===== src/rtl/pcileech_board_ctl.sv =====
// Board-support controller: debounced buttons, sequenced downstream reset and
// per-LED display modes (off/on/blink/activity) with optional output inversion.
module pcileech_board_ctl #(
  parameter int NUM_BTN         = 2,
  parameter int NUM_LED         = 2,
  parameter int RST_BTN_IDX     = 1,
  parameter int DEBOUNCE_CYCLES = 100000,
  parameter int RST_HOLD_CYCLES = 1024,
  parameter int BLINK_DIV_LOG2  = 24,
  parameter int STRETCH_CYCLES  = 2**20
) (
  input  logic                 clk,
  input  logic                 rst,
  input  logic [NUM_BTN-1:0]   btn_n,
  output logic [NUM_BTN-1:0]   btn_level,
  output logic [NUM_BTN-1:0]   btn_press,
  output logic                 rst_sys,
  input  logic [2*NUM_LED-1:0] led_mode,
  input  logic [NUM_LED-1:0]   led_act,
  input  logic [NUM_LED-1:0]   led_invert,
  output logic [NUM_LED-1:0]   led_out
);

  localparam int DB_W = $clog2(DEBOUNCE_CYCLES);
  localparam int HC_W = (RST_HOLD_CYCLES > 1) ? $clog2(RST_HOLD_CYCLES) : 1;
  localparam int SC_W = $clog2(STRETCH_CYCLES + 1);
  localparam logic [DB_W-1:0] DB_MAX  = DB_W'(DEBOUNCE_CYCLES - 1);
  localparam logic [HC_W-1:0] HC_MAX  = HC_W'(RST_HOLD_CYCLES - 1);
  localparam logic [SC_W-1:0] SC_LOAD = SC_W'(STRETCH_CYCLES);

  typedef enum logic [1:0] {S_HOLD, S_RUN, S_BTN} state_t;

  logic [NUM_BTN-1:0] sync1_q, sync2_q;
  logic [NUM_BTN-1:0] stable_q, stable_d;
  logic [NUM_BTN-1:0] press_q, press_d;
  logic [DB_W-1:0]    db_cnt_q [NUM_BTN];
  logic [DB_W-1:0]    db_cnt_d [NUM_BTN];

  state_t             state_q, state_d;
  logic [HC_W-1:0]    hcnt_q, hcnt_d;
  logic               rst_sys_q, rst_sys_d;

  logic [BLINK_DIV_LOG2-1:0] blink_cnt_q, blink_cnt_d;
  logic [SC_W-1:0]    scnt_q [NUM_LED];
  logic [SC_W-1:0]    scnt_d [NUM_LED];
  logic [NUM_LED-1:0] led_out_q, led_out_d;

  // Debounce: a level must differ from the accepted state for DEBOUNCE_CYCLES
  // consecutive cycles; any return to the accepted level restarts the count.
  always_comb begin
    for (int b = 0; b < NUM_BTN; b++) begin
      stable_d[b] = stable_q[b];
      db_cnt_d[b] = '0;
      if (sync2_q[b] != stable_q[b]) begin
        if (db_cnt_q[b] == DB_MAX) begin
          stable_d[b] = sync2_q[b];
        end else begin
          db_cnt_d[b] = db_cnt_q[b] + 1'b1;
        end
      end
    end
    press_d = stable_d & ~stable_q;
  end

  always_comb begin
    state_d = state_q;
    hcnt_d  = hcnt_q;
    unique case (state_q)
      S_HOLD: begin
        if (stable_q[RST_BTN_IDX]) begin
          state_d = S_BTN;
          hcnt_d  = '0;
        end else if (hcnt_q == HC_MAX) begin
          state_d = S_RUN;
          hcnt_d  = '0;
        end else begin
          hcnt_d = hcnt_q + 1'b1;
        end
      end
      S_RUN: begin
        if (stable_q[RST_BTN_IDX]) state_d = S_BTN;
      end
      S_BTN: begin
        if (!stable_q[RST_BTN_IDX]) begin
          state_d = S_HOLD;
          hcnt_d  = '0;
        end
      end
      default: begin
        state_d = S_HOLD;
        hcnt_d  = '0;
      end
    endcase
    rst_sys_d = (state_d != S_RUN);
  end

  // Activity uses the next stretch value so a strobe shows on led_out one cycle later.
  always_comb begin
    blink_cnt_d = blink_cnt_q + 1'b1;
    for (int l = 0; l < NUM_LED; l++) begin
      if (led_act[l]) begin
        scnt_d[l] = SC_LOAD;
      end else if (scnt_q[l] != '0) begin
        scnt_d[l] = scnt_q[l] - 1'b1;
      end else begin
        scnt_d[l] = scnt_q[l];
      end
      unique case (led_mode[2*l +: 2])
        2'b00:   led_out_d[l] = 1'b0;
        2'b01:   led_out_d[l] = 1'b1;
        2'b10:   led_out_d[l] = blink_cnt_q[BLINK_DIV_LOG2-1];
        default: led_out_d[l] = (scnt_d[l] != '0);
      endcase
      led_out_d[l] = led_out_d[l] ^ led_invert[l];
    end
  end

  always_ff @(posedge clk) begin
    if (rst) begin
      sync1_q     <= '0;
      sync2_q     <= '0;
      stable_q    <= '0;
      press_q     <= '0;
      state_q     <= S_HOLD;
      hcnt_q      <= '0;
      rst_sys_q   <= 1'b1;
      blink_cnt_q <= '0;
      led_out_q   <= '0;
      for (int b = 0; b < NUM_BTN; b++) db_cnt_q[b] <= '0;
      for (int l = 0; l < NUM_LED; l++) scnt_q[l] <= '0;
    end else begin
      sync1_q     <= ~btn_n;
      sync2_q     <= sync1_q;
      stable_q    <= stable_d;
      press_q     <= press_d;
      state_q     <= state_d;
      hcnt_q      <= hcnt_d;
      rst_sys_q   <= rst_sys_d;
      blink_cnt_q <= blink_cnt_d;
      led_out_q   <= led_out_d;
      for (int b = 0; b < NUM_BTN; b++) db_cnt_q[b] <= db_cnt_d[b];
      for (int l = 0; l < NUM_LED; l++) scnt_q[l] <= scnt_d[l];
    end
  end

  assign btn_level = stable_q;
  assign btn_press = press_q;
  assign rst_sys   = rst_sys_q;
  assign led_out   = led_out_q;

endmodule


===== config.mk =====
export PLATFORM = ihp-sg13g2
export DESIGN_NAME = pcileech_board_ctl
export DESIGN_NICKNAME = d
export VERILOG_FILES = /design/src/rtl/pcileech_board_ctl.sv
export SDC_FILE = /design/constraint.sdc
export NUM_CORES = 1
export LEC_CHECK = 0
export BUFFER_PORTS_ARGS = -buffer_cell sg13g2_buf_2
export CAP_MARGIN = 10
export CORE_ASPECT_RATIO = 1.75
export CORE_MARGIN = 20
export CORE_UTILIZATION = 40
export CTS_CLUSTER_SIZE = 5
export DETAILED_ROUTE_END_ITERATION = 8
export GPL_TIMING_DRIVEN = 0
export PLACE_DENSITY = 0.63
export SLEW_MARGIN = 20
export SYNTH_ARGS = -nofsm -noshare
export SYNTH_HDL_FRONTEND = slang
export SYNTH_SLANG_ARGS = --single-unit

===== constraint.sdc =====
create_clock -name clk -period 1.2 [get_ports clk]
set_input_delay 0.24 -clock clk [delete_from_list [all_inputs] [get_ports clk]]
set_output_delay 0.24 -clock clk [all_outputs]
set_load 0.02 [all_outputs]

Word level (Yosys, flattened, before mapping)
Memories as Yosys holds them, arrays and structs flattened.
Cells that the tools add are included.
{ "classes": {"add_sub_neg": 6, "bitwise": 10, "eq_ne": 13, "n_reduce_logical": 8, "mux": 30} }
{ "op_table": {"columns": ["op", "n"], "rows": [
  ["$mux 21", 6],
  ["$mux 17", 6],
  ["$reduce_bool 21->1", 4],
  ["$sub 21x1->21 const B", 2],
  ["$add 17x1->17 const B", 2],
  ["$eq 17x17->1 const B", 2],
  ["$mux 10", 3],
  ["$pmux 10 s3", 1],
  ["$add 24x1->24 const B", 1],
  ["$add 10x1->10 const B", 1],
  ["$eq 10x10->1 const B", 1],
  ["$mux 2", 4],
  ["$mux 1", 7],
  ["$eq 2x1->1 const B", 3],
  ["$eq 2x2->1 const B", 3],
  ["$logic_not 2->1", 3],
  ["$pmux 1 s3", 2],
  ["$pmux 2 s3", 1],
  ["$not 2->2", 2],
  ["$or 1x1->1", 4],
  ["$and 2x2->2", 1],
  ["$ne 1x1->1", 2],
  ["$ne 2x1->1 const B", 1],
  ["$ne 2x2->1 const B", 1],
  ["3 further kinds", 4]
]} }
{ "totals": {"in_bits": 12, "n_memories": 2, "register_bits": 47, "ramBits": 76, "word_cells": 78} }
{ "mem_list": {"columns": ["memory", "words", "width", "rd", "rd_clocked_by_memory_dff", "wr", "line_no", "text"], "rows": [
  ["scnt_q", 2, 21, 2, 0, 2, "44", "logic [SC_W-1:0] scnt_q [NUM_LED];"],
  ["db_cnt_q", 2, 17, 2, 0, 2, "36", "logic [DB_W-1:0] db_cnt_q [NUM_BTN];"]
]} }

Depth between registers and ports, before layout
Gate-level depths: netlist of the first run.
{ "logic_depth": {"ltp_word": 6, "mapped_depth": 10, "depth_no_buf": 6} }

Least setup slack after synthesis of the first run
No wires, ideal clock.
{ "synth_path": {"path_kind": "register -> register", "startpoint": "memory db_cnt_q[0][17] (netlist bit)", "endpoint": "memory db_cnt_q[0][33] (netlist bit)", "path_stages_with_launch": 7, "t_arrival_ns": 1.161, "t_required_ns": 1.078, "path_slack_ns": -0.082, "setup_time_ns": 0.122, "path_cell_list": "dfrbpq_1 -> and4_2 -> nand4_1 -> nor4_2 -> nand4_1 -> xor2_1 -> nor2_1"} }
{ "synth_lines": {"columns": ["element", "line_no"], "rows": [
  ["start: declaration", "36"]
]} }

==> results of run 1 <==
==> worst paths after layout <==
check | cells past startpoint | endpoint | slack, ps
worst max-delay path | 9 | led_out[1] | -150
worst min-delay path | 2 | scnt_q[0][18] | 40
worst max register to register | 9 | led_out[1] | -150
worst min register to register | 1 | sync2_q[0] | 260
==> power groups by stage <==
stage	logic, W	clock network (W)	registers [W]
2_1_floorplan	0.00244	0	0.00663
3_3_place_gp	0.00292	0	0.00669
3_5_place_dp	0.00304	0	0.00671
4_1_cts	0.00408	0.00558	0.00669
5_1_grt	0.00487	0.00579	0.00674
6_report	0.00446	0.00550	0.00670
==> synth_stat cells, types with 4 or more instances <==
master,n,area (µm²)
nor2_1,122,885
nand3_1,24,218
nor4_1,13,142
xnor2_1,36,523
a21o_1,5,63.5
and2_1,8,72.6
mux2_1,7,127
xor2_1,39,566
buf_1,19,138
nor4_2,5,109
dfrbpq_1,123,6030
o21ai_1,18,163
a221oi_1,4,58.1
nand2_1,42,305
or2_1,7,63.5
nor3_1,22,200
nor2b_1,16,145
and4_1,9,131
nand4_1,14,152
a22oi_1,8,86.8
a21oi_1,32,290
nand2b_1,13,118
inv_1,18,98.0
buf_2,8,72.6
==> layout make-up <==
| cell class | count | area, µm² |
|---|---|---|
| plain buffers | 23 | 316 |
| clock buffers | 50 | 1510 |
| clock inverters | 5 | 27.2 |
| fillers | 1453 | 11700 |
| inverters | 18 | 98.0 |
| multi-input cells | 463 | 5000 |
| flip-flops and latches | 123 | 6080 |
| tie cells | 123 | 893 |
| repair buffers | 146 | 1490 |
==> per-stage QoR <==
stage | utilization [%] | worst slack (ps) | hold slack (ps) | total power, W | TNS (ps)
3_3_place_gp | 45.1 | -288 | 256 | 0.00961 | -14250
5_1_grt | 56.9 | -277 | 30.3 | 0.0174 | -6840
3_5_place_dp | 45.6 | -482 | 253 | 0.00975 | -32540
6_report | 56.9 | -153 | 36.3 | 0.0167 | -2260
4_1_cts | 54.5 | -208 | 10.4 | 0.0163 | -1750
2_1_floorplan | - | -28.1 | 246 | 0.00907 | -285
==> cells by family after synthesis <==
kind of cell | Yosys count
AOI/OAI and AO/OA | 67
xor gates and xnor gates | 75
buffers and inverters | 50
DFF | 123
muxes | 7
other | 1
and+or+nand+nor | 314
==> critical path, cell delays in order (launching register included) <==
cell,delay [ps]
dfrbpq_1,180
buf_8,80
nor3_2,130
nand3_1,130
buf_4,110
buf_1,90
or3_2,190
nand3b_1,80
a21o_1,120
nand3_1,100
==> sequential cells by signal, indices dropped and copies added (netlist names) <==
register / cells
state_q: 2
led_out: 2
db_cnt_q: 34
sync1_q: 2
btn_press: 2
rst_sys: 1
btn_level: 2
hcnt_q: 10
blink_cnt_q: 24
scnt_q: 42
sync2_q: 2
==> routing by layer <==
layer   track usage, %  up-vias
Metal3            7.46      150
Metal2            17.9     2256
Metal4           0.156        0
Metal5               0        -
Metal1               -     2758
==> timing repair <==
| item | in CTS | in global routing |
|---|---|---|
| setup buffers | 63 | 56 |
| gates resized for setup | 76 | 72 |
| hold buffers | 2 | 0 |
| endpoints found under the hold margin | 2 | 0 |
| pin swaps | 40 | 58 |
| endpoints found under the setup margin | 95 | 92 |
==> reports/qor.yml, run 1 <==
critical_path:
  rr_startpoint: "scnt_q[0][21]"
  critPathLaunchType: "register"
  cp-startpoint: "scnt_q[0][21]"
  critPathRequiredTime_ps: 1420
  setup.worst_path.class: "reg -> reg"
  worstPathArrival_ps: 1570
  cp_max_fo: 4
  critPathCaptureType: "register"
route:
  totalWireLength_mm: 19.8
  wl_metal2_mm: 12.2
  post_drt_wl_per_cell_um: 20.8
  drtIter0Drc: 264
  dr.pass1.iters: 4
  metal3_wirelength_mm: 6.67
  via_per_inst: 5.43
  highest_layer: "Metal4"
  ant_nets: 0
  drc: 0
  dr_wl_metal4_um: 942
  num_vias: 5164
global_route:
  grt_antenna_before_repair: 0
  track_usage_pct: 6.06
  grt_pass1_wl_mm: 30.9
  grt_max_degree: 17
  grt.overflow.total: 0
  grt_pass1_vias: 5001
power_and_ir_drop:
  p_int_w: 0.0126
  pwr-share-clk_pct: 33.0
  swShare_pct: 24.5
  power_leakage_nw: 831
  peakVddDrop_mv: 11.0
  p_seq_share_pct: 40.2
  comb_power_share_pct: 26.8
  power.switching_w: 0.00408
  p_per_area_nw_per_um2: 1080
clocking:
  numCtsBuffers: 49
  root_buffer: "buf_8"
  cts_sinks: 123
  clockBufferDepth: 3
  cts_tree: "built"
  worstSkewPairLatency_ps: 370
  clk_pin_slew_ps: 20
  cts-htree-levels: 5
yosys:
  synth_xor_area_share_pct: 9.80
  synth_comb_area_leader: "simple AND/OR/NAND/NOR gates"
  muxShareOfSynthArea_pct: 1.14
  synth_compound_area_share_pct: 5.96
  synthCells: 637
  ys.flop_type: "dfrbpq_1"
  ys_seq_area_share_pct: 54.2
  syn-cell-area_um2: 11100
  yosysUniqueCellTypes: 37
  synth-simple-area-share_pct: 25.1
  yosysWarnings: 1
  synth-seq-cells: 123
  syn_area_per_cell_um2: 17.4
timing:
  worst_pin_slew_ps: 224
  final-hold-violation-count: 0
  rsz0062_at_grt: "yes"
  period_needed_ps: 1350
  setup_violations: 46
  worst_slack_ps: -153
  drv_fanout: 1
  min_period_over_period_pct: 113
  fmax_ghz: 0.739
  slew_headroom_pct: 91.1
  skew_ps: 16.2
  drv_slew: 0
final_layout:
  stdcell_area_um2: 15400
  n_antenna_cell: 0
  final_common_cell: "tiehi"
  instances_no_fill: 951
  fin_nets: 959
  layout_common_cells: "tiehi (123), buf_1 (107), dfrbpq_1 (92), nor2_1 (91), buf_8 (46)"
  syn_to_final_growth_pct: 38.7
  drive_above_1_share_pct: 23.4
place:
  place_inst: 794
  portBuffers: 18
  gp_congestion: 0.494
  dpl_cell_area_um2: 12300
  dp_hpwl_mm: 13.2
floorplanning:
  core_um2: 27100
  io_pins: 19
  fp-row-count: 57
  die_area_um2: 43200
  die_w_um: 166
  nWellTaps: 0
  start_util_pct: 41.0
  die_h_um: 261
run_status:
  violations: "fanout limit, setup timing"
  status: "finished, violations left"
min_path:
  hp-start: "led_act[0]"
  hp-class: "in -> reg"
job:
  maxCapViolCount: 0
Note: power is estimated with default switching activity, not from simulation.
==> run 2: changes to the inputs <==
--- a/config.mk
+++ b/config.mk
@@ -18,3 +18,4 @@
 export SYNTH_ARGS = -nofsm -noshare
 export SYNTH_HDL_FRONTEND = slang
 export SYNTH_SLANG_ARGS = --single-unit
+export TNS_END_PERCENT = 20
==> run 2 against run 1 <==
The flow still finishes with violations (fanout limit, setup timing). Non-clock buffer count shrank 37. Critical path depth shrank 1. Sequential cell count is the same. Global-route usage shrank 0.097 points. Critical path type unchanged. Largest cell class unchanged.
==> reports/qor.yml, run 2 (synthesized netlist as in run 1, its figures left out) <==
floorplanning:
  die_w_um: 166  # unchanged
  die_area_um2: 43200  # unchanged
  start_util_pct: 41.0  # unchanged
  die_h_um: 261  # unchanged
  core_um2: 27100  # unchanged
  nWellTaps: 0  # unchanged
  io_pins: 19  # unchanged
  fp-row-count: 57  # unchanged
global_route:
  grt_antenna_before_repair: 0  # unchanged
  grt.overflow.total: 0  # unchanged
  grt_max_degree: 17  # unchanged
  track_usage_pct: 5.97  # was 6.06%
  grt_pass1_vias: 4890  # was 5,001
  grt_pass1_wl_mm: 30.3  # was 30.9 mm
clocking:
  cts_sinks: 123  # unchanged
  cts_tree: "built"  # unchanged
  worstSkewPairLatency_ps: 370  # about the same
  cts-htree-levels: 5  # unchanged
  root_buffer: "buf_8"  # unchanged
  clk_pin_slew_ps: 20  # about the same
  numCtsBuffers: 49  # unchanged
  clockBufferDepth: 3  # unchanged
final_layout:
  largestRegisters: "scnt_q: 42 flops, db_cnt_q: 34 flops, blink_cnt_q: 24 flops"  # unchanged
  syn_to_final_growth_pct: 36.0  # was 38.7%
  instances_no_fill: 916  # was 951
  n_antenna_cell: 0  # unchanged
  final_common_cell: "tiehi"  # unchanged
  largest-register: "scnt_q"  # unchanged
  layout_common_cells: "tiehi (123), dfrbpq_1 (102), nor2_1 (96), buf_1 (74), buf_8 (47)"  # was tiehi (123), buf_1 (107), dfrbpq_1 (92), nor2_1 (91), buf_8 (46)
  drive_above_1_share_pct: 21.5  # was 23.4%
  largest_reg_flops: 42  # unchanged
  fillerInstances: 1427  # was 1,453
  fin_util_pct: 55.8  # was 56.9%
  fin_nets: 922  # was 959
route:
  drc: 0  # unchanged
  dr.pass1.iters: 4  # unchanged
  totalWireLength_mm: 19.2  # was 19.8 mm
  post_drt_wl_per_cell_um: 21.0  # was 20.8 µm
  via_per_inst: 5.50  # was 5.43
  drtIter0Drc: 332  # was 264
  num_vias: 5039  # was 5,164
  ant_nets: 0  # unchanged
critical_path:
  worstPathArrival_ps: 1630  # was 1570 ps
  critPathRequiredTime_ps: 1440  # was 1420 ps
  setup.worst_path.class: "reg -> reg"  # unchanged
  critPathCaptureType: "register"  # unchanged
  cp_max_fo: 5  # was 4
  critPathLaunchType: "register"  # unchanged
place:
  dp_hpwl_mm: 12.9  # was 13.2 mm
  dp_slack_ps: -490  # was -482 ps
  gp_congestion: 0.494  # about the same
  place_inst: 794  # unchanged
  portBuffers: 18  # unchanged
timing:
  setup_violations: 42  # was 46
  drv_slew: 0  # unchanged
  min_period_over_period_pct: 116  # was 113%
  final-hold-violation-count: 0  # unchanged
  worst_pin_slew_ps: 243  # was 224 ps
  rsz0062_at_grt: "yes"  # unchanged
  skew_ps: 6.89  # was 16.2 ps
  slew_headroom_pct: 90.3  # was 91.1%
  drv_fanout: 1  # unchanged
  period_needed_ps: 1390  # was 1350 ps
  worst_slack_ps: -187  # was -153 ps
  fmax_ghz: 0.721  # was 0.739 GHz
  tns_ps: -3590  # was -2260 ps
power_and_ir_drop:
  peakVddDrop_mv: 13.4  # was 11.0 mV
  p_per_area_nw_per_um2: 1100  # was 1080 nW/µm²
  power_leakage_nw: 855  # was 831 nW
min_path:
  hp-class: "in -> reg"  # unchanged
job:
  maxCapViolCount: 0  # unchanged
run_status:
  status: "finished, violations left"  # unchanged
  violations: "fanout limit, setup timing"  # unchanged
-- run 2: changes by cell type in the layout (fill, tap and decap cells not counted), moves of 5 or more --
| cell | change |
|---|---|
| nor2_1 | +5 |
| dfrbpq_1 | +10 |
| a21oi_2 | -7 |
| dfrbpq_2 | -10 |
| nor2_2 | -5 |
| buf_1 | -33 |
| a21oi_1 | +7 |
-- run 2: final cells by class --
class / instances / area, µm² / area share (%)
Inverter: 18 / 98.0 / 0.648
Multi-Input combinational cell: 463 / 4930 / 32.6
Tie cell: 123 / 893 / 5.91
Clock inverter: 5 / 27.2 / 0.180
Timing Repair Buffer: 103 / 1140 / 7.55
Clock buffer: 52 / 1530 / 10.1
Buffer: 29 / 437 / 2.89
Sequential cell: 123 / 6060 / 40.1
-- run 2: per-stage QoR --
step | hold slack [ps] | total power [W] | instance area, µm²
floorplan | 246 | 0.00905 | 12000
global placement | 249 | 0.00959 | 12200
detailed placement | 256 | 0.00972 | 12300
CTS | 7.53 | 0.0161 | 14600
global route | 11.8 | 0.0173 | 15100
finish | 33.3 | 0.0166 | 15100
-- run 2: final timing paths --
kind,start,endpoint,slack (ps),depth (start not counted)
max,scnt_q[0][7],led_out[0],-190,8
min reg2reg,sync1_q[1],sync2_q[1],260,1
min,led_act[0],scnt_q[0][18],30,2
max reg2reg,scnt_q[0][7],led_out[0],-190,8
-- run 2: metal layers --
metal	part of all wire, %	vias up	global-route usage [%]	wire (µm)
Metal1	-	2692	-	-
Metal2	61	2223	17.3	11700
Metal3	34	124	7.44	6550
Metal4	4.7	0	0.415	909
Metal5	0	-	0	0
-- run 2: where the power goes --
group	internal [W]	switching (W)
Clock	0.00398	0.00157
Sequential	0.00637	0.000346
Combinational	0.00222	0.00210
-- run 2: worst max-delay path: stages (launching register included) --
cell and delay (ps):
dfrbpq_2 200, nor4_2 200, buf_2 130, nand3_1 90
buf_2 120, xnor2_1 100, o21ai_1 80, o21ai_1 150
mux2_1 190
-- run 2: what timing repair did --
action                     CTS  global route
hold buffers                 2             0
hold endpoints to repair     2             0
pin swaps                   34            50
setup endpoints to repair  114            81
setup buffers               40            30
resized for setup           75            55
